This run uses the IHP SG13G2 PDK with a modified .lib file. The gates' delay, capacitance and power values were changed, so the results differ from those of the original IHP SG13G2. The other PDK files (.lef, .gds, wire RC) are unchanged.

<file path="config.mk">
export PLATFORM = ihp-sg13g2
export DESIGN_NAME = mem_access_unit
export DESIGN_NICKNAME = d
export VERILOG_FILES = /design/src/rtl/mem_access_unit.sv
export SDC_FILE = /design/constraint.sdc
export NUM_CORES = 1
export LEC_CHECK = 0
export ABC_AREA = 1
export BUFFER_PORTS_ARGS = -buffer_cell sg13g2_buf_2
export CORE_ASPECT_RATIO = 1.25
export CORE_MARGIN = 17
export CORE_UTILIZATION = 30
export DETAILED_ROUTE_END_ITERATION = 7
export LIB_FILES = /design/modified/sg13g2_stdcell_typ_1p20V_25C.lib
export PLACE_DENSITY_LB_ADDON = 0.05
export SYNTH_ARGS = -nofsm -noshare
export SYNTH_HDL_FRONTEND = slang
export SYNTH_SLANG_ARGS = --single-unit
export TNS_END_PERCENT = 20
</file>
<file path="constraint.sdc">
create_clock -name clk -period 0.8 [get_ports clk]
set_input_delay 0.04 -clock clk [delete_from_list [all_inputs] [get_ports clk]]
set_output_delay 0.04 -clock clk [all_outputs]
set_load 0.01 [all_outputs]
</file>
<file path="src/rtl/mem_access_unit.sv">
// mem_access_unit: memory-stage load/store engine with req/ready bus, lane steering and watchdog
module mem_access_unit #(
    parameter int TIMEOUT = 16,
    parameter int CNT_W   = 5
) (
    input  logic        clk,
    input  logic        rst,
    input  logic        in_valid,
    input  logic [6:0]  opcode,
    input  logic [2:0]  funct3,
    input  logic [31:0] mem_addr,
    input  logic [31:0] store_data,
    output logic        stall,
    output logic        mem_req,
    output logic        mem_we,
    output logic [31:0] mem_word_addr,
    output logic [31:0] mem_wdata,
    output logic [3:0]  mem_wstrb,
    input  logic [31:0] mem_rdata,
    input  logic        mem_ready,
    output logic        load_valid,
    output logic [31:0] load_data,
    output logic        misaligned,
    output logic        bus_error,
    output logic [31:0] err_addr
);
    localparam logic [6:0] OP_LOAD  = 7'b0000011;
    localparam logic [6:0] OP_STORE = 7'b0100011;
    typedef enum logic [1:0] {IDLE, REQ, DONE} state_t;
    state_t           state;
    logic [CNT_W-1:0] wd_cnt;
    logic [2:0]       f3_q;
    logic [31:0]      addr_q;
    logic             is_load, is_store, mem_instr, aligned, accept, reject, timeout;
    logic [31:0]      wdata_n, shifted, load_ext;
    logic [3:0]       strb_n;
    // Decode the EX/MEM entry: classify, check alignment, and raise stall while an access is in flight
    always_comb begin
        is_load   = in_valid && (opcode == OP_LOAD);
        is_store  = in_valid && (opcode == OP_STORE);
        mem_instr = is_load || is_store;
        aligned   = is_store
                  ? ((funct3 == 3'b000) ||
                     ((funct3 == 3'b001) && !mem_addr[0]) ||
                     ((funct3 == 3'b010) && (mem_addr[1:0] == 2'b00)))
                  : ((funct3 == 3'b000) || (funct3 == 3'b100) ||
                     (((funct3 == 3'b001) || (funct3 == 3'b101)) && !mem_addr[0]) ||
                     ((funct3 == 3'b010) && (mem_addr[1:0] == 2'b00)));
        accept    = (state == IDLE) && mem_instr && aligned;
        reject    = (state == IDLE) && mem_instr && !aligned;
        stall     = accept || (state == REQ);
    end
    // Store lane replication and byte enables; loads drive no strobes
    always_comb begin
        wdata_n = (funct3[1:0] == 2'b00) ? {4{store_data[7:0]}}
                : (funct3[1:0] == 2'b01) ? {2{store_data[15:0]}}
                : store_data;
        strb_n  = !is_store              ? 4'b0000
                : (funct3 == 3'b000)     ? 4'b0001 << mem_addr[1:0]
                : (funct3 == 3'b001)     ? 4'b0011 << mem_addr[1:0]
                : 4'b1111;
    end
    // Load extraction: shift the addressed byte/half down to bit 0, then extend
    always_comb begin
        shifted  = mem_rdata >> {addr_q[1:0], 3'b000};
        load_ext = (f3_q == 3'b000) ? {{24{shifted[7]}}, shifted[7:0]}
                 : (f3_q == 3'b100) ? {24'b0, shifted[7:0]}
                 : (f3_q == 3'b001) ? {{16{shifted[15]}}, shifted[15:0]}
                 : (f3_q == 3'b101) ? {16'b0, shifted[15:0]}
                 : shifted;
        timeout  = (wd_cnt == CNT_W'(TIMEOUT - 1));
    end
    // Access FSM with registered bus, result and error outputs
    always_ff @(posedge clk) begin
        if (rst) begin
            state         <= IDLE;
            wd_cnt        <= '0;
            f3_q          <= '0;
            addr_q        <= '0;
            mem_req       <= 1'b0;
            mem_we        <= 1'b0;
            mem_word_addr <= '0;
            mem_wdata     <= '0;
            mem_wstrb     <= '0;
            load_valid    <= 1'b0;
            load_data     <= '0;
            misaligned    <= 1'b0;
            bus_error     <= 1'b0;
            err_addr      <= '0;
        end else begin
            load_valid <= 1'b0;
            misaligned <= 1'b0;
            bus_error  <= 1'b0;
            case (state)
                IDLE: begin
                    wd_cnt <= '0;
                    if (accept) begin
                        state         <= REQ;
                        mem_req       <= 1'b1;
                        mem_we        <= is_store;
                        mem_word_addr <= {mem_addr[31:2], 2'b00};
                        mem_wdata     <= wdata_n;
                        mem_wstrb     <= strb_n;
                        addr_q        <= mem_addr;
                        f3_q          <= funct3;
                    end
                    if (reject) begin
                        misaligned <= 1'b1;
                        err_addr   <= mem_addr;
                    end
                end
                REQ: begin
                    if (mem_ready) begin
                        state      <= DONE;
                        mem_req    <= 1'b0;
                        load_valid <= !mem_we;
                        load_data  <= mem_we ? '0 : load_ext;
                    end else if (timeout) begin
                        state     <= DONE;
                        mem_req   <= 1'b0;
                        bus_error <= 1'b1;
                        err_addr  <= addr_q;
                        load_data <= '0;
                    end else begin
                        wd_cnt <= wd_cnt + CNT_W'(1);
                    end
                end
                DONE: state <= IDLE;
                default: state <= IDLE;
            endcase
        end
    end
endmodule

</file>
<file path="ihp-sg13g2_excerpts/config.mk">
# Excerpt of ihp-sg13g2/config.mk
# The design's config.mk overrides what is set with ?=.
export DONT_USE_CELLS += \
sg13g2_lgcp_1 \
sg13g2_sighold \
sg13g2_slgcp_1 \
sg13g2_dfrbp_2
export MIN_ROUTING_LAYER    ?= Metal2
export MAX_ROUTING_LAYER    ?= Metal5
</file>
<file path="ihp-sg13g2_excerpts/tech.lef">
# Excerpt of ihp-sg13g2/lef/sg13g2_tech.lef
LAYER Metal1
  TYPE ROUTING ;
  DIRECTION HORIZONTAL ;
  PITCH 0.42 ;
  WIDTH 0.16 ;
END Metal1
LAYER Metal2
  TYPE ROUTING ;
  DIRECTION VERTICAL ;
  PITCH 0.48 ;
  WIDTH 0.20 ;
END Metal2
LAYER Metal3
  TYPE ROUTING ;
  DIRECTION HORIZONTAL ;
  PITCH 0.42 ;
  WIDTH 0.20 ;
END Metal3
LAYER Metal4
  TYPE ROUTING ;
  DIRECTION VERTICAL ;
  PITCH 0.48 ;
  WIDTH 0.20 ;
END Metal4
LAYER Metal5
  TYPE ROUTING ;
  DIRECTION HORIZONTAL ;
  PITCH 0.42 ;
  WIDTH 0.20 ;
END Metal5
# Excerpt of ihp-sg13g2/lef/sg13g2_stdcell.lef
SITE CoreSite
  CLASS CORE ;
  SIZE 0.48 BY 3.78 ;
END CoreSite
</file>
<file path="ihp-sg13g2_excerpts/setRC.tcl">
# Excerpt of ihp-sg13g2/setRC.tcl
# Resistance in kohm and capacitance in pF, per um of wire. Final timing uses extracted values instead.
set_layer_rc -layer Metal2 -resistance 2.53519E-03 -capacitance 1.69121E-04
set_layer_rc -layer Metal3 -resistance 1.54329E-03 -capacitance 1.82832E-04
set_layer_rc -layer Metal4 -resistance 6.31424E-04 -capacitance 1.66454E-04
set_layer_rc -layer Metal5 -resistance 6.84051E-04 -capacitance 8.57431E-05
set_wire_rc -signal -resistance 2.07259E-03 -capacitance 1.73072E-04
set_wire_rc -clock -resistance 2.48603E-03 -capacitance 1.44812E-04
</file>
<file path="ihp-sg13g2_excerpts/modified/cells.lib">
/* Modified .lib (not the original IHP SG13G2 values) */
/* Excerpt of the modified library that the flow read. Cells: for some kinds of gate, the type with
   the most total area after synthesis (run 1). It also covers part of the worst setup path after
   layout (run 1). Delay tables are given for some arcs of that path, cut to the rows and columns
   near its slews and loads. The other tables are samples, cut to their first index points. Other
   cells, attributes and tables are omitted. */
/* /design/modified/sg13g2_stdcell_typ_1p20V_25C.lib (modified) */
library (sg13g2_stdcell_typ_1p20V_25C) {
  delay_model : table_lookup;
  capacitive_load_unit (1,pf);
  leakage_power_unit : "1pW";
  time_unit : "1ns";
  voltage_unit : "1V";
  nom_voltage : 1.2;
  power_lut_template (POWER_7x7ds1) {
    variable_1 : input_transition_time;
    variable_2 : total_output_net_capacitance;
  }
  lu_table_template (TIMING_DELAY_7x7ds1) {
    variable_1 : input_net_transition;
    variable_2 : total_output_net_capacitance;
  }
  power_lut_template (passive_POWER_7x1ds1) {
    variable_1 : input_transition_time;
  }
  cell (sg13g2_a21oi_1) {
    area : 9.072;
    cell_leakage_power : 135.083;
    pin (Y) {
      direction : "output";
      function : "!((A1*A2)+B1)";
      timing () {
        related_pin : "A1";
        timing_sense : negative_unate;
        timing_type : combinational;
        cell_rise (TIMING_DELAY_7x7ds1) {
          index_1 ("0.0186, 0.0966, 0.174");
          index_2 ("0.001, 0.0234, 0.039");
          values ( \
            "0.027677, 0.105435, 0.158554", \
            "0.0428622, 0.124586, 0.177955", \
            "0.0511746, 0.140687, 0.194735" \
          );
        }
      }
      internal_power () {
        related_pin : "B1";
        rise_power (POWER_7x7ds1) {
          index_1 ("0.0186, 0.0966");
          index_2 ("0.001, 0.0234");
          values ( \
            "0.00315284, 0.00378189", \
            "0.00306927, 0.00343201" \
          );
        }
      }
    }
    pin (A1) {
      direction : "input";
      capacitance : 0.00247141;
      rise_capacitance : 0.00244845;
      fall_capacitance : 0.00249437;
    }
    pin (A2) {
      direction : "input";
      capacitance : 0.00250058;
      rise_capacitance : 0.00253857;
      fall_capacitance : 0.00246259;
    }
    pin (B1) {
      direction : "input";
      capacitance : 0.0023602;
      rise_capacitance : 0.00241802;
      fall_capacitance : 0.00230239;
    }
  }
  cell (sg13g2_buf_1) {
    area : 7.2576;
    cell_leakage_power : 174.301;
    pin (X) {
      direction : "output";
      function : "A";
    }
    pin (A) {
      direction : "input";
      capacitance : 0.00210495;
      rise_capacitance : 0.00213224;
      fall_capacitance : 0.00207767;
    }
  }
  cell (sg13g2_buf_8) {
    area : 23.5872;
    pin (X) {
      direction : "output";
      function : "A";
      timing () {
        related_pin : "A";
        timing_sense : positive_unate;
        timing_type : combinational;
        cell_rise (TIMING_DELAY_7x7ds1) {
          index_1 ("0.0186, 0.0966");
          index_2 ("0.001, 0.1872, 0.312");
          values ( \
            "0.0519595, 0.119701, 0.160498", \
            "0.087121, 0.155956, 0.196614" \
          );
        }
      }
    }
    pin (A) {
      direction : "input";
      capacitance : 0.00796618;
      rise_capacitance : 0.00809923;
      fall_capacitance : 0.00783313;
    }
  }
  cell (sg13g2_dfrbpq_1) {
    area : 48.9888;
    cell_leakage_power : 393.097;
    pin (Q) {
      direction : "output";
      function : "IQ";
    }
    pin (CLK) {
      direction : "input";
      capacitance : 0.00188338;
      rise_capacitance : 0.00201916;
      fall_capacitance : 0.00172498;
      internal_power () {
        rise_power (passive_POWER_7x1ds1) {
          index_1 ("0.0186, 0.0966, 0.174");
          values ( \
            "0.012041, 0.0116199, 0.0116487" \
          );
        }
      }
    }
    pin (D) {
      direction : "input";
      capacitance : 0.000965342;
      rise_capacitance : 0.00095848;
      fall_capacitance : 0.00097221;
    }
    pin (RESET_B) {
      direction : "input";
      capacitance : 0.00345893;
      rise_capacitance : 0.00346568;
      fall_capacitance : 0.0034533;
    }
    ff (IQ,IQN) {
      clear : "RESET_B'";
      clocked_on : "CLK";
      next_state : "D";
    }
  }
  cell (sg13g2_dfrbpq_2) {
    area : 50.8032;
    pin (Q) {
      direction : "output";
      function : "IQ";
      timing () {
        related_pin : "CLK";
        timing_sense : non_unate;
        timing_type : rising_edge;
        cell_fall (TIMING_DELAY_7x7ds1) {
          index_1 ("0.0186, 0.0966");
          index_2 ("0.001, 0.0468");
          values ( \
            "0.166796, 0.229169", \
            "0.204373, 0.266674" \
          );
        }
      }
    }
    pin (CLK) {
      direction : "input";
      capacitance : 0.00188976;
      rise_capacitance : 0.00202577;
      fall_capacitance : 0.00173108;
    }
    pin (D) {
      direction : "input";
      capacitance : 0.00096783;
      rise_capacitance : 0.000961064;
      fall_capacitance : 0.000974603;
    }
    pin (RESET_B) {
      direction : "input";
      capacitance : 0.00348889;
      rise_capacitance : 0.00349593;
      fall_capacitance : 0.00348302;
    }
    ff (IQ,IQN) {
      clear : "RESET_B'";
      clocked_on : "CLK";
      next_state : "D";
    }
  }
  cell (sg13g2_inv_1) {
    area : 5.4432;
    cell_leakage_power : 73.0837;
    pin (Y) {
      direction : "output";
      function : "!(A)";
    }
    pin (A) {
      direction : "input";
      capacitance : 0.00200722;
      rise_capacitance : 0.00204344;
      fall_capacitance : 0.001971;
    }
  }
  cell (sg13g2_inv_8) {
    area : 18.144;
    pin (Y) {
      direction : "output";
      function : "!(A)";
      timing () {
        related_pin : "A";
        timing_sense : negative_unate;
        timing_type : combinational;
        cell_fall (TIMING_DELAY_7x7ds1) {
          index_1 ("0.0186, 0.0966");
          index_2 ("0.001, 0.1872");
          values ( \
            "0.0156184, 0.0708681", \
            "0.0304631, 0.115528" \
          );
        }
      }
    }
    pin (A) {
      direction : "input";
      capacitance : 0.0157155;
      rise_capacitance : 0.0159965;
      fall_capacitance : 0.0154345;
    }
  }
  cell (sg13g2_mux2_1) {
    area : 18.144;
    cell_leakage_power : 236.485;
    pin (X) {
      direction : "output";
      function : "(!S*A0)+(S*A1)";
      timing () {
        related_pin : "A0";
        timing_sense : positive_unate;
        timing_type : combinational;
        cell_rise (TIMING_DELAY_7x7ds1) {
          index_1 ("0.0186, 0.0966, 0.174");
          index_2 ("0.001, 0.0234");
          values ( \
            "0.0544337, 0.103091", \
            "0.0789026, 0.127789", \
            "0.0955535, 0.145055" \
          );
        }
      }
    }
    pin (A0) {
      direction : "input";
      capacitance : 0.00180736;
      rise_capacitance : 0.00183496;
      fall_capacitance : 0.00177975;
    }
    pin (A1) {
      direction : "input";
      capacitance : 0.001875;
      rise_capacitance : 0.00190249;
      fall_capacitance : 0.00184751;
    }
    pin (S) {
      direction : "input";
      capacitance : 0.0032827;
      rise_capacitance : 0.00331278;
      fall_capacitance : 0.00325262;
    }
  }
  cell (sg13g2_nand2_1) {
    area : 7.2576;
    cell_leakage_power : 81.2456;
    pin (Y) {
      direction : "output";
      function : "!(A*B)";
      internal_power () {
        related_pin : "B";
        rise_power (POWER_7x7ds1) {
          index_1 ("0.0186, 0.0966, 0.174");
          index_2 ("0.001, 0.0234");
          values ( \
            "0.00285804, 0.00307421", \
            "0.00263453, 0.00287476", \
            "0.00280498, 0.00278441" \
          );
        }
      }
    }
    pin (A) {
      direction : "input";
      capacitance : 0.00202015;
      rise_capacitance : 0.00204935;
      fall_capacitance : 0.00199095;
    }
    pin (B) {
      direction : "input";
      capacitance : 0.00208468;
      rise_capacitance : 0.00216722;
      fall_capacitance : 0.00200214;
    }
  }
  cell (sg13g2_nand2_2) {
    area : 10.8864;
    pin (Y) {
      direction : "output";
      function : "!(A*B)";
      timing () {
        related_pin : "A";
        timing_sense : negative_unate;
        timing_type : combinational;
        cell_rise (TIMING_DELAY_7x7ds1) {
          index_1 ("0.0186, 0.0966");
          index_2 ("0.001, 0.0468");
          values ( \
            "0.0165603, 0.0702214", \
            "0.0315672, 0.104775" \
          );
        }
        cell_fall (TIMING_DELAY_7x7ds1) {
          index_1 ("0.0186, 0.0966");
          index_2 ("0.001, 0.0468");
          values ( \
            "0.0224848, 0.104074", \
            "0.039418, 0.137607" \
          );
        }
      }
    }
    pin (A) {
      direction : "input";
      capacitance : 0.00391413;
      rise_capacitance : 0.00397895;
      fall_capacitance : 0.00384932;
    }
    pin (B) {
      direction : "input";
      capacitance : 0.00399919;
      rise_capacitance : 0.00416662;
      fall_capacitance : 0.00383176;
    }
  }
  cell (sg13g2_nand2b_1) {
    area : 9.072;
    pin (Y) {
      direction : "output";
      function : "!(!A_N*B)";
      timing () {
        related_pin : "A_N";
        timing_sense : positive_unate;
        timing_type : combinational;
        cell_fall (TIMING_DELAY_7x7ds1) {
          index_1 ("0.0186, 0.0966");
          index_2 ("0.001, 0.0234");
          values ( \
            "0.0507467, 0.128536", \
            "0.0768351, 0.155104" \
          );
        }
      }
    }
    pin (A_N) {
      direction : "input";
      capacitance : 0.00156953;
      rise_capacitance : 0.00159047;
      fall_capacitance : 0.00154858;
    }
    pin (B) {
      direction : "input";
      capacitance : 0.00211776;
      rise_capacitance : 0.0022006;
      fall_capacitance : 0.00203493;
    }
  }
  cell (sg13g2_nor2_2) {
    area : 10.8864;
    pin (Y) {
      direction : "output";
      function : "!(A+B)";
      timing () {
        related_pin : "B";
        timing_sense : negative_unate;
        timing_type : combinational;
        cell_rise (TIMING_DELAY_7x7ds1) {
          index_1 ("0.0186, 0.0966");
          index_2 ("0.001, 0.0234");
          values ( \
            "0.0229851, 0.0734947", \
            "0.0381728, 0.0985991" \
          );
        }
      }
    }
    pin (A) {
      direction : "input";
      capacitance : 0.00458462;
      rise_capacitance : 0.0045485;
      fall_capacitance : 0.00462074;
    }
    pin (B) {
      direction : "input";
      capacitance : 0.00442741;
      rise_capacitance : 0.00454338;
      fall_capacitance : 0.00431143;
    }
  }
  cell (sg13g2_nor2b_1) {
    area : 9.072;
    cell_leakage_power : 165.428;
    pin (Y) {
      direction : "output";
      function : "!(A+!B_N)";
    }
    pin (A) {
      direction : "input";
      capacitance : 0.00230955;
      rise_capacitance : 0.00236793;
      fall_capacitance : 0.00225117;
    }
    pin (B_N) {
      direction : "input";
      capacitance : 0.00179008;
      rise_capacitance : 0.00181394;
      fall_capacitance : 0.00176623;
    }
  }
  cell (sg13g2_o21ai_1) {
    area : 9.072;
    cell_leakage_power : 188.694;
    pin (Y) {
      direction : "output";
      function : "!((A1+A2)*B1)";
      timing () {
        related_pin : "A1";
        timing_sense : negative_unate;
        timing_type : combinational;
        cell_rise (TIMING_DELAY_7x7ds1) {
          index_1 ("0.0186, 0.0966, 0.174");
          index_2 ("0.001, 0.0234, 0.039");
          values ( \
            "0.0748625, 0.250462, 0.370702", \
            "0.10679, 0.286756, 0.407313", \
            "0.12755, 0.317817, 0.438815" \
          );
        }
      }
    }
    pin (A1) {
      direction : "input";
      capacitance : 0.00225894;
      rise_capacitance : 0.002321;
      fall_capacitance : 0.00219688;
    }
    pin (A2) {
      direction : "input";
      capacitance : 0.0022382;
      rise_capacitance : 0.00236345;
      fall_capacitance : 0.00211295;
    }
    pin (B1) {
      direction : "input";
      capacitance : 0.00215045;
      rise_capacitance : 0.00221075;
      fall_capacitance : 0.00209016;
    }
  }
  cell (sg13g2_tiehi) {
    area : 7.2576;
    cell_leakage_power : 76.0666;
    pin (L_HI) {
      direction : "output";
      function : "1";
    }
  }
}
</file>
Results with the modified .lib:
# Word-level counts from Yosys, hierarchy flattened
# Index checks and enable logic that the tools add are counted.
classes:
  add_sub_neg: 1
  shift: 3
  reduce_logical: 35
  n_eq_ne: 18
  bitwise: 3
  muxes: 30
ops:
  columns: ["cell", "n"]
  rows:
  - ["two-way mux 32 bit", 12]
  - ["case mux 32 bit (2 select lines)", 1]
  - [">> shifter 32 x 5 -> 32 bit", 1]
  - ["equality test 3 bit, second input constant", 4]
  - ["two-way mux 4 bit", 3]
  - ["two-way mux 5 bit", 2]
  - ["inequality test 2 bit, second input constant", 5]
  - ["case mux 5 bit (2 select lines)", 1]
  - ["logical AND 1 bit", 8]
  - ["logical OR 1 bit", 8]
  - ["equality test 7 x 2 -> 1 bit, second input constant", 1]
  - ["equality test 7 x 6 -> 1 bit, second input constant", 1]
  - ["equality test 3 x 1 -> 1 bit, second input constant", 2]
  - ["logical NOT 2 bit", 3]
  - ["logical NOT 3 bit", 2]
  - ["two-way mux 1 bit", 6]
  - ["two-way mux 2 bit", 3]
  - ["AND reduction 2 bit", 3]
  - ["AND reduction 3 bit", 2]
  - ["OR reduction 3 bit", 2]
  - ["adder 5 x 1 -> 5 bit, second input constant", 1]
  - ["equality test 5 x 4 -> 1 bit, second input constant", 1]
  - ["equality test 2 x 1 -> 1 bit, second input constant", 2]
  - ["case mux 2 bit (2 select lines)", 1]
  - ["other kinds (10)", 15]
totals:
  register_bits: 177
  input_bits: 110
  out_inout_bits: 138
  wordCells: 104

# Depth between registers and ports, before layout
# Gate-level depths: netlist (run 1).
depth:
  word_depth: 10
  ltp_mapped: 13
  depth_no_buf: 11

# Worst setup path after synthesis (run 1)
# OpenSTA, ideal clock, no wires.
synth_timing:
  path_kind: "register to register"
  start: "register wd_cnt[0]"
  end: "register err_addr[2]"
  n_path_buf: 2
  path_slack_ps: 1
  arrival_ps: 681
  setup_ps: 118
  t_required_ps: 682
  path_stages_with_launch: 13
  period_less_slack_ps: 799
  cell_sequence: "dfrbpq_1 nand2_2 nor2b_2 nand2_2 nor2_2 inv_2 nor3_2 inv_2 nand2_2 buf_8 buf_16 nand2_1 a21oi_1"
synth_between:
  elab_chain_len: 3
synth_lines:
  columns: ["element", "line_no", "rtl"]
  rows:
  - ["start: declaration", "31", "logic [CNT_W-1:0] wd_cnt;"]
  - ["start signal: assignment", "125", "wd_cnt <= wd_cnt + CNT_W'(1);"]
  - ["equality test 5 x 4 -> 1 bit", "71", "timeout = (wd_cnt == CNT_W'(TIMEOUT - 1));"]
  - ["inequality test 2 bit (no source line)", null, null]
  - ["AND reduction 4 bit (no source line)", null, null]
  - ["end signal: assignment", "109", "err_addr <= mem_addr;"]
  - ["end signal: assignment", "122", "err_addr <= addr_q;"]
  - ["end: declaration", "25", "output logic [31:0] err_addr"]
# No other way between the ends.
# A chain may end at the register's enable or synchronous reset.

# Worst setup path in the final report (run 1)
layout_timing:
  start: "register state[1]"
  end: "output stall"
layout_between:
  elab_chain_len: 4
  elab_cells_between_ends: 5
  cone_classes: "eq/ne: 1; reduce/logical: 4"
layout_lines:
  columns: ["element", "line_no", "rtl"]
  rows:
  - ["start: declaration", "30", "state_t state;"]
  - ["start signal: assignment", "76", "state <= IDLE;"]
  - ["start signal: assignment", "98", "state <= REQ;"]
  - ["start signal: assignment", "114", "state <= DONE;"]
  - ["logical NOT 2 bit", "49", "accept = (state == IDLE) && mem_instr && aligned;"]
  - ["logical AND 1 bit (2 in series)", "49", null]
  - ["logical OR 1 bit *", "51", "stall = accept || (state == REQ);"]
  - ["end: declaration", "13", "output logic stall,"]
# Every way passes the cells marked *; elsewhere a longest branch is shown, timed or not.

# Use of the excerpt's cells after synthesis (run 1)
synth_cell_usage:
  columns: ["cell_type", "n", "area_um2"]
  rows:
  - ["dfrbpq_1", 147, 7201.4]
  - ["nand2_1", 252, 1828.9]
  - ["a21oi_1", 129, 1170.3]
  - ["nand2_2", 54, 587.9]
  - ["mux2_1", 31, 562.5]
  - ["buf_1", 57, 413.7]
  - ["o21ai_1", 27, 244.9]
  - ["nand2b_1", 26, 235.9]
  - ["buf_8", 8, 188.7]
  - ["inv_1", 32, 174.2]
  - ["nor2b_1", 18, 163.3]
  - ["nor2_2", 9, 98.0]
  - ["inv_8", 1, 18.1]
  - ["tiehi", 1, 7.3]
  - ["types not in the excerpt (14)", 177, 2235.3]
  - ["all cells", 969, 15130.2]

# Slew, load and delay along the final worst setup path (run 1)
# Loads are pin plus wire capacitance. Wire resistance can move a delay away from a plain table lookup.
layout_launch:
  path_kind: "register to output"
  launch_clk_at_ns: 0.3273
layout_path_arcs:
  columns: ["cell_type", "pins", "edges", "input_wire_delay_ns", "input_transition_ns", "load_pF", "cell_delay_ns"]
  rows:
  - ["dfrbpq_2", "CLK->Q", "rise->fall", 0.0000, 0.0228, 0.0083, 0.1787]
  - ["nor2_2", "A->Y", "fall->rise", 0.0001, 0.0269, 0.0105, 0.0521]
  - ["nand2_2", "A->Y", "rise->fall", 0.0001, 0.0449, 0.0030, 0.0321]
  - ["nand2b_1", "A_N->Y", "fall->fall", 0.0000, 0.0217, 0.0088, 0.0787]
  - ["nor2_2", "B->Y", "fall->rise", 0.0001, 0.0586, 0.0125, 0.0593]
  - ["buf_8", "A->X", "rise->rise", 0.0001, 0.0536, 0.0213, 0.0751]
  - ["inv_8", "A->Y", "rise->fall", 0.0003, 0.0235, 0.0230, 0.0231]
  - ["buf_16", "A->X", "fall->fall", 0.0005, 0.0152, 0.0167, 0.0598]
  - ["buf_8", "A->X", "fall->fall", 0.0004, 0.0177, 0.0069, 0.0602]
  - ["nand2_2", "A->Y", "fall->rise", 0.0000, 0.0170, 0.0088, 0.0252]
  - ["buf_8", "A->X", "rise->rise", 0.0001, 0.0279, 0.0176, 0.0621]
layout_capture:
  arrival_ns: 1.0358
  t_required_ns: 0.7600
  path_slack_ns: -0.2758

Results with the modified .lib:
==> impl_results.md, run 1 <==
* DIE AREA at approximately 67000 sq um
* Site row count at 65
* Syn Inst Count at approximately 970
* Power density cells at about 1000 nW/um^2
* Post-synthesis sequential area ratio at a little under half
* Non-filler instance count after layout at around 1600
* Share of the synthesized area in the top cell type at around 48%
* Max Cap Viol at 0
* Startpoint Class: register
* Fin. Hold Viols at 0
* Final-report max-slew violation count at 0
* Number of nets in the layout at 1714
* Internal Pwr Total at ~20 mW
* Leading cell type in the layout, fill and taps excluded: buf_2
* Fin area at roughly 23000 sq um
* Antenna diodes at 0
* Final period util at 134%
* CTS clk-pin slew, worst paths at roughly 20 ps
* Remaining global-route overflow at 0
* Post-layout util at between 40% and 50%
* Vias at 7913
* Worst skew pair latency at approximately 330 ps
* Crit Path Max Fanout at 2
* HP Class: primary input to register
* Fin Hold WS at approximately 37 ps
* Gpl congestion at approximately 0.54
* Mapped Area at 15100 sq um
* Yosys warns at 1
* Failing checks: fanout limit, setup timing
* Crit path required time at approximately 760 ps
* Cell type with the largest total area after synthesis: dfrbpq_1
* Synthesized flop and latch total at 147
* Max-fanout violation count at 1
* Layout cell share with drive strength beyond 1 at around 35%
* Overall power at ~23 mW
* H-tree Lvls at 5
* Fmax at approximately 0.93 GHz
* Max VDD drop at slightly above 20 mV
* Total GRT Usage at ~8.0%
* Clk pwr share at about 46%
* Setup TNS at -18530 ps
* CP endpoint kind: primary output
* Die Span Y at between 200 and 300 um
* Largest net degree at the start of global routing at 17
* Tmin final at between 1000 and 1500 ps
* Post-place setup slack at -229 ps
* Max-Slew Margin vs Limit at ~93%
* Most frequent cells in the layout: buf_2 (280), nand2_1 (219), tiehi (147)
* Global-route wire length before repair at about 61 mm
* Port buffer count at roughly 250
* Metal4 routed WL at 696 um
* Wire length per cell at between 20 and 30 um
* Syn-to-layout area delta at 52.7%
* R2r setup slk at -190 ps
* Num CTS Buffers at between 40 and 50
* Vias in the first global route at around 8600
* Metal2 WL at around 22 mm
* Chip Width at between 200 and 250 um
* Area after DPL at 19200 sq um
* Initial core utilization at a little under a third
* Iter 0 DRT Violations at between 200 and 300
* Run status: finished with violations
* Routed wire length at just over 40 mm
* Setup Skew at 5.71 ps
* Number of routed nets with antenna violations at 0
* DR DRC count at 0
* Sw frac at 12.5%
* Reg power frac at 48.3%
* Drt first pass iters at 4
* Worst-Margin Slew at around 180 ps
* RSZ-0062 raised after global routing: true
* Clock Tree Buf Depth at 3
* CTS root buf: buf_8
* Inst Count DP at about 1400
* Post-synthesis area per instance at approximately 16 sq um
* Dpl hpwl at around 32 mm
* Initial antenna violation count at 0
* CP arrival at around 1000 ps
* Area contributors post-synth: dfrbpq_1 (48%), nand2_1 (12%), a21oi_1 (7.7%)
* Setup ws final at -276 ps
* WL Metal3 at roughly 18 mm
* # Taps at 0
* Crit path kind: register to primary output
* Comb pwr share at under 10%
* CTS Sinks at 147
* Vias per inst at between 4 and 5
* Fillers at 3019
* P_leak at about 2300 nW
* Yosys cell types at 28
* Final setup viols at 144
* Switching pwr at ~2.8 mW
* Core Box Area at between 40000 and 50000 sq um
* CTS tree: done
* Ports at around 250
kinds of logic after synthesis:
family                 share of synthesized area [%]
other                                         0.0959
and+or+nand+nor                                 23.9
muxes                                           3.72
AOI/OAI and AO/OA                               14.6
buffers and inverters                           10.1
DFF                                             47.6
synthesized netlist by cell type, drive strengths merged:
cell	n
a21oi	183
a22oi	1
dfrbpq	147
buf	98
tiehi	1
tielo	1
nor2b	20
mux2	31
nand2b	27
nor2	27
nand2	306
nor3	7
nand3	50
o21ai	27
inv	43
final timing paths:
kind / startpoint / to / cells past startpoint
hold / removal: mem_rdata[16] / load_data[8] / 5
hold reg to reg: wd_cnt[2] / wd_cnt[2] / 2
setup / recovery: state[1] / stall / 10
setup reg to reg: state[1] / addr_q[12] / 12
registers in the layout, indices dropped and copies added, names as in the netlist:
| name | count |
|---|---|
| addr_q | 32 |
| bus_error | 1 |
| err_addr | 32 |
| f3_q | 3 |
| load_data | 32 |
| load_valid | 1 |
| mem_req | 1 |
| mem_wdata | 32 |
| mem_we | 1 |
| mem_wstrb | 4 |
| misaligned | 1 |
| state | 2 |
| wd_cnt | 5 |
critical path, cell delays in order, from the launching register on:
cell and delay (ps):
dfrbpq_2 180, nor2_2 50, nand2_2 30, nand2b_1 80, nor2_2 60, buf_8 80, inv_8 20, buf_16 60
buf_8 60, nand2_2 30, buf_8 60
final cells by class:
class | count | area, sq um | share of cell area, %
Timing Repair Buffer | 535 | 6400 | 27.7
Sequential cell | 147 | 7200 | 31.2
Inverter | 43 | 283 | 1.23
Clock inverter | 13 | 70.8 | 0.306
Multi-Input combinational cell | 679 | 6560 | 28.4
Tie cell | 149 | 1080 | 4.68
Clock buffer | 49 | 1500 | 6.51
routing by layer:
metal	vias to the layer above	track usage (%)	part of all wire [%]
Metal1	4380	-	-
Metal5	-	0	0
Metal3	68	12.9	45
Metal2	3465	19.2	53
Metal4	0	0.354	1.7
power by group through the flow:
stage	Combinational (mW)	Clock [mW]	Sequential [mW]
6_report	1.27	10.4	10.9
5_1_grt	1.38	11.0	10.9
4_1_cts	1.26	10.6	10.9
3_5_place_dp	0.853	0	11.0
3_3_place_gp	0.861	0	11.0
2_1_floorplan	0.382	0	11.0
what timing repair did:
action / in CTS / in global routing
hold buffers: 100 / 0
gates resized for setup: 53 / 40
pin swaps: 7 / 15
setup buffers: 12 / 6
endpoints found under the setup margin: 145 / 146
endpoints found under the hold margin: 129 / 0
Note: power is estimated with default switching activity, not from simulation.
==> run 2: changes to the inputs <==
Settings changed: ABC_AREA 1 to 0, BUFFER_PORTS_ARGS -buffer_cell sg13g2_buf_2 to unset, DONT_BUFFER_PORTS set to 1.
Results with the modified .lib:
==> run 2 against run 1 <==
Effect of this change: the run ends with hold timing, fanout limit, setup timing unresolved; clock power is essentially flat; critical path depth increased by 1; setup slack lost 41 ps; final cell count is 25% lower; synthesized cell count decreased by 11%; sequential share of layout area increased by 5.5 points; count of clock-buffer cells in the layout unchanged; non-clock buffer count decreased by 291; sequential power barely moved; first-iteration DRC count is 4.1% higher.
==> impl_results.md, run 2 <==
* Non-filler instance count after layout at 1213 (was 1615)
* Max VDD drop at 14.5 mV (was 20.6 mV)
* Setup ws final at -317 ps (was -276 ps)
* P_leak at 2340 nW (about the same)
* Ports at 248 (unchanged)
* Global-route wire length before repair at 56.1 mm (was 60.7 mm)
* Remaining global-route overflow at 0 (unchanged)
* Synthesized flop and latch total at 147 (unchanged)
* Die Span Y at 277 um (was 285 um)
* Reg power frac at 49.0% (was 48.3%)
* Worst-Margin Slew at 219 ps (was 183 ps)
* Drt first pass iters at 4 (unchanged)
* Run status: finished with violations (unchanged)
* Sw frac at 12.3% (was 12.5%)
* Critical path capture point: mem_wdata[11] (was stall)
* Number of routed nets with antenna violations at 0 (unchanged)
* Wire length per cell at 31.8 um (was 25.2 um)
* Most frequent cells in the layout: tiehi (147), dfrbpq_1 (144), nand2_1 (115) (was buf_2 (280), nand2_1 (219), tiehi (147))
* R2r setup slk at -320 ps (was -190 ps)
* Syn Inst Count at 865 (was 969)
* Startpoint Class: register (unchanged)
* Initial core utilization at 30.7% (was 30.8%)
* HP Class: primary input to register (unchanged)
* CTS clk-pin slew, worst paths at 20 ps (about the same)
* Post-synthesis sequential area ratio at 50.6% (was 47.6%)
* Core Box Area at 46300 sq um (was 49200 sq um)
* CTS tree: done (unchanged)
* Yosys cell types at 32 (was 28)
* Vias per inst at 5.54 (was 4.90)
* Final-report max-slew violation count at 0 (unchanged)
* Reg2reg start: state[1] (unchanged)
* Fmax at 0.895 GHz (was 0.930 GHz)
* Routed wire length at 38.6 mm (was 40.6 mm)
* Num CTS Buffers at 49 (unchanged)
* Max Cap Viol at 0 (unchanged)
* Post-synthesis area per instance at 16.4 sq um (was 15.6 sq um)
* Dpl hpwl at 28.6 mm (was 32.1 mm)
* Setup TNS at -35010 ps (was -18530 ps)
* Area contributors post-synth: dfrbpq_1 (51%), mux2_1 (8.0%), nand2_1 (7.3%) (was dfrbpq_1 (48%), nand2_1 (12%), a21oi_1 (7.7%))
* Layout cell share with drive strength beyond 1 at 15.3% (was 35.4%)
* Vias at 6718 (was 7913)
* Worst hold path depth at 1 (was 5)
* Power density cells at 1130 nW/um^2 (was 976 nW/um^2)
* Total GRT Usage at 7.92% (was 7.97%)
* # hold bufs at CTS at 106 (was 100)
* Comb pwr share at 4.2% (was 5.6%)
* Number of nets in the layout at 1312 (was 1714)
* RSZ-0062 raised after global routing: true (unchanged)
* Gpl congestion at 0.550 (was 0.540)
* Syn-to-layout area delta at 38.0% (was 52.7%)
* H-tree Lvls at 5 (unchanged)
* CTS Sinks at 147 (unchanged)
* Initial antenna violation count at 0 (unchanged)
* Fin Hold WS at -239 ps (was 37.5 ps)
* Port buffer count at 0 (was 245)
* Largest net degree at the start of global routing at 134 (was 17)
* DIE AREA at 63500 sq um (was 67000 sq um)
* Leading cell type in the layout, fill and taps excluded: tiehi (was buf_2)
* Fin area at 19600 sq um (was 23100 sq um)
* Internal Pwr Total at 19.5 mW (was 19.7 mW)
* Synth cell count leaders: dfrbpq_1 (147), nand2_1 (143), nor2_1 (108) (was nand2_1 (252), dfrbpq_1 (147), a21oi_1 (129))
* Max-Slew Margin vs Limit at 91.3% (was 92.7%)
* DR DRC count at 0 (unchanged)
* Iter 0 DRT Violations at 308 (was 296)
* CP arrival at 1330 ps (was 1040 ps)
* Post-layout util at 42.4% (was 47.0%)
* Share of the synthesized area in the top cell type at 50.6% (was 47.6%)
* Setup Skew at 3.72 ps (was 5.71 ps)
* Overall power at 22.3 mW (was 22.6 mW)
* Count leader, synth: dfrbpq_1 (was nand2_1)
* R2R depth at 11 (was 12)
* Crit path kind: register to register (was register to primary output)
* Failing checks: hold timing, fanout limit, setup timing (was fanout limit, setup timing)
* Clk pwr share at 46.9% (was 46.1%)
* Worst skew pair latency at 330 ps (about the same)
* Top FF cell, synth: dfrbpq_1 (unchanged)
* Vias in the first global route at 7063 (was 8634)
* Post-place setup slack at -329 ps (was -229 ps)
* Max-fanout violation count at 1 (unchanged)
* Crit path required time at 1020 ps (was 760 ps)
* CTS root buf: buf_8 (unchanged)
* Switching pwr at 2.74 mW (was 2.81 mW)
* Area after DPL at 15700 sq um (was 19200 sq um)
* # Taps at 0 (unchanged)
* Yosys warns at 1 (unchanged)
* Tmin final at 1120 ps (was 1080 ps)
* Cell type with the largest total area after synthesis: dfrbpq_1 (unchanged)
* Final setup viols at 143 (was 144)
* Chip Width at 229 um (was 235 um)
* CP endpoint kind: register (was primary output)
* Crit Path Max Fanout at 8 (was 2)
* Worst Setup SP: state[1] (unchanged)
* Antenna diodes at 0 (unchanged)
* Terminus of the critical flop-to-flop path: mem_wdata[11] (was addr_q[12])
* Clock Tree Buf Depth at 3 (unchanged)
* Mapped Area at 14200 sq um (was 15100 sq um)
* Fin. Hold Viols at 147 (was 0)
* Site row count at 63 (was 65)
* Final period util at 140% (was 134%)
* Inst Count DP at 1029 (was 1436)
## run 2: how the worst min path moves through the flow
stage | from | endpoint | slack (ps)
2_1_floorplan | mem_addr[10] | addr_q[10] | 120
3_3_place_gp | mem_addr[13] | addr_q[13] | 120
3_5_place_dp | mem_addr[12] | addr_q[12] | 120
4_1_cts | rst | addr_q[26] | -260
5_1_grt | rst | addr_q[22] | -260
6_report | rst | addr_q[22] | -240
## run 2: repair_timing
item                                   4_1_cts  5_1_grt
gates resized for setup                     61       18
endpoints found under the hold margin      147      133
setup buffers                                9        2
pin swaps                                   26        7
setup endpoints to repair                  144      147
## run 2: power by group through the flow
stage	Combinational, mW	Clock, mW	Sequential [mW]
floorplan	0.379	0	11.0
global placement	0.392	0	11.0
detailed placement	0.390	0	11.0
CTS	0.897	10.6	10.9
global route	1.00	11.0	10.9
finish	0.927	10.4	10.9
## run 2: layer usage
layer / share of wire (%) / global-route usage, % / vias to the layer above / routed length [um]
Metal5: 0 / 0 / - / 0
Metal2: 54 / 19.3 / 3070 / 20900
Metal4: 0.75 / 0 / 0 / 291
Metal3: 45 / 13.0 / 63 / 17400
Metal1: - / - / 3585 / -
## run 2: cell families (layout without fill, tap and decap cells)
| kind of cell | after synthesis | after routing | share of synthesized area [%] |
|---|---|---|---|
| AOI/OAI and AO/OA | 170 | 170 | 12.2 |
| buffers and inverters | 126 | 327 | 8.91 |
| DFF | 147 | 147 | 50.6 |
| muxes | 64 | 64 | 8.30 |
| other | 2 | 149 | 0.102 |
| and+or+nand+nor | 356 | 356 | 19.9 |
## run 2: final cells by class
cell class                      instances  area [sq um]
Inverter                               21           114
Timing Repair Buffer                  244          3720
Clock buffer                           49          1500
Multi-Input combinational cell        590          5950
Clock inverter                         13          70.8
Sequential cell                       147          7210
Fill cell                            2855         26700
Tie cell                              149          1080
## run 2: worst max-delay path, stage by stage (launching register included)
cell	delay, ps
dfrbpq_2	180
nor2_2	60
and4_2	200
buf_8	80
nand2b_2	40
buf_1	80
buf_8	80
buf_16	70
buf_16	70
buf_1	60
nor2_1	40
nor3_1	30
==> run 3: changes to the inputs <==
Settings changed: MAX_ROUTING_LAYER set to Metal4.
Results with the modified .lib:
==> run 3 against run 2 <==
Effect of this change: the flow still finishes with violations (hold timing, fanout limit, setup timing); clock power is essentially flat; clock skew grew 1.3 ps; design area grew 0.18%; utilization grew 0.078 points; register-to-register slack is essentially flat; fmax grew 0.67%; combinational power grew 0.4%; final cell count grew 0.16%; count of clock-buffer cells in the layout is the same; non-clock buffer count grew 2; flip-flop and latch count is the same; setup slack gained 7.4 ps; critical path type unchanged; largest cell class unchanged.
==> impl_results.md, run 3 (synthesis results as in run 2) <==
* Leading cell type in the layout, fill and taps excluded: tiehi (unchanged)
* Final-report max-slew violation count at 0 (unchanged)
* Gpl congestion at 0.690 (was 0.550)
* Delay-heaviest family, CP: buffers and inverters (unchanged)
* Initial antenna violation count at 0 (unchanged)
* Wire length per cell at 31.9 um (was 31.8 um)
* R2r setup slk at -310 ps (was -320 ps)
* Worst skew pair latency at 330 ps (about the same)
* Remaining global-route overflow at 0 (unchanged)
* Iter 0 DRT Violations at 318 (was 308)
* Setup TNS at -34230 ps (was -35010 ps)
* Drt first pass iters at 4 (unchanged)
* Slowest cell on crit path: and4_2 (unchanged)
* Reg power frac at 48.9% (was 49.0%)
* RSZ-0062 raised after global routing: true (unchanged)
* Crit Path Max Fanout at 8 (unchanged)
* Crit path kind: register to register (unchanged)
* Fin. Hold Viols at 147 (unchanged)
* Worst-Margin Slew at 232 ps (was 219 ps)
* Dpl hpwl at 28.6 mm (unchanged)
* Startpoint Class: register (unchanged)
* Fin area at 19700 sq um (was 19600 sq um)
* FF/Latch Area at 7210 sq um (unchanged)
* Clock Tree Buf Depth at 3 (unchanged)
* DR DRC count at 0 (unchanged)
* Setup ws final at -310 ps (was -317 ps)
* Run status: finished with violations (unchanged)
* Num CTS Buffers at 49 (unchanged)
* Vias at 6755 (was 6718)
* Layout cell share with drive strength beyond 1 at 15.4% (was 15.3%)
* Port buffer count at 0 (unchanged)
* Initial core utilization at 30.7% (unchanged)
* Comb pwr share at 4.2% (about the same)
* Area after DPL at 15700 sq um (unchanged)
* Fin Hold WS at -242 ps (was -239 ps)
* Max-Slew Margin vs Limit at 90.7% (was 91.3%)
* Switching pwr at 2.74 mW (about the same)
* Worst hold path depth at 1 (unchanged)
* Site row count at 63 (unchanged)
* Fmax at 0.901 GHz (was 0.895 GHz)
* Final period util at 139% (was 140%)
* Crit path required time at 1020 ps (about the same)
* Sw frac at 12.3% (about the same)
* Worst Hold Launch: rst (unchanged)
* Vias in the first global route at 7110 (was 7063)
* CTS Sinks at 147 (unchanged)
* HP Class: primary input to register (unchanged)
* Die Span Y at 277 um (unchanged)
* DIE AREA at 63500 sq um (unchanged)
* CP endpoint kind: register (unchanged)
* Number of nets in the layout at 1314 (was 1312)
* CTS clk-pin slew, worst paths at 20 ps (about the same)
* Buf+Inv Stages, Crit Path at 6 (unchanged)
* Clk pwr share at 46.9% (about the same)
* Vias per inst at 5.56 (was 5.54)
* H-tree Lvls at 5 (unchanged)
* Failing checks: hold timing, fanout limit, setup timing (unchanged)
* Setup Skew at 4.97 ps (was 3.72 ps)
* Worst path depth at 11 (unchanged)
* Routed wire length at 38.7 mm (was 38.6 mm)
* Area occupied by multi-input gates at 5950 sq um (about the same)
* Hold EP: addr_q[26] (was addr_q[22])
* Fillers at 2855 (unchanged)
* Largest net degree at the start of global routing at 134 (unchanged)
* # Taps at 0 (unchanged)
* Terminus of the critical flop-to-flop path: mem_wdata[11] (unchanged)
* Reg2reg start: state[1] (unchanged)
* CTS root buf: buf_8 (unchanged)
* Chip Width at 229 um (unchanged)
* CP arrival at 1330 ps (about the same)
* Final setup viols at 143 (unchanged)
* Number of routed nets with antenna violations at 0 (unchanged)
* R2R depth at 11 (unchanged)
* CTS tree: done (unchanged)
* Max incr delay on CP at 200 ps (about the same)
* Core Box Area at 46300 sq um (unchanged)
* Tmin final at 1110 ps (was 1120 ps)
* CP Cell Sequence: nor2_2 -> and4_2 -> buf_8 -> nand2b_2 -> buf_1 -> buf_8 -> buf_16 -> buf_16 -> buf_1 -> nor2_1 -> nor3_1 (unchanged)
* Antenna diodes at 0 (unchanged)
* Ports at 248 (unchanged)
* Power density cells at 1130 nW/um^2 (about the same)
* Global-route wire length before repair at 56.1 mm (unchanged)
* P_leak at 2330 nW (was 2340 nW)
* Total GRT Usage at 10.9% (was 7.92%)
* Max Cap Viol at 0 (unchanged)
* Most frequent cells in the layout: tiehi (147), dfrbpq_1 (144), nand2_1 (115) (unchanged)
* Max-fanout violation count at 1 (unchanged)
* Syn-to-layout area delta at 38.3% (was 38.0%)
* Max VDD drop at 14.5 mV (about the same)
* Internal Pwr Total at 19.5 mW (about the same)
## run 3: layout make-up
class	count	area share (%)
tie cells	149	5.50
inverters	21	0.581
clock inverters	13	0.360
clock buffers	49	7.64
repair buffers	246	19.1
multi-input cells	590	30.2
flip-flops and latches	147	36.6
## run 3: per-layer routing
metal	wire, um	share of wire, %	track usage [%]
Metal5	0	0	-
Metal4	347	0.90	0
Metal3	17500	45	13.0
Metal2	20900	54	19.3
## run 3: power by group through the flow
stage | sequential [mW] | combinational, mW | clock, mW
global route | 10.9 | 1.01 | 11.0
detailed placement | 11.0 | 0.390 | 0
floorplan | 11.0 | 0.379 | 0
CTS | 10.9 | 0.897 | 10.6
finish | 10.9 | 0.931 | 10.4
global placement | 11.0 | 0.392 | 0
## run 3: what timing repair did
| item | CTS | global route |
|---|---|---|
| resized for setup | 61 | 19 |
| setup buffers | 9 | 2 |
| endpoints found under the setup margin | 144 | 147 |
| endpoints found under the hold margin | 147 | 131 |
| pin swaps | 26 | 8 |
| hold buffers | 106 | 2 |
## run 3: how the worst max path moves through the flow
| stage | startpoint | to | slack (ps) |
|---|---|---|---|
| after floorplan | wd_cnt[2] | load_data[30] | -70 |
| after global placement | state[1] | addr_q[17] | -340 |
| after detailed placement | state[1] | addr_q[17] | -330 |
| after CTS | state[0] | stall | -360 |
| after global routing | state[1] | stall | -390 |
| final | state[1] | mem_wdata[11] | -310 |
## run 3: stage by stage
stage / power, mW / setup slack, ps / utilization, % / cells
floorplan: 11.4 / -72.2 / - / 1012
CTS: 22.4 / -362 / 42.1 / 1205
finish: 22.3 / -310 / 42.5 / 1215
global placement: 11.4 / -345 / 33.8 / 1029
global route: 22.9 / -385 / 42.5 / 1215
detailed placement: 11.4 / -329 / 33.8 / 1029
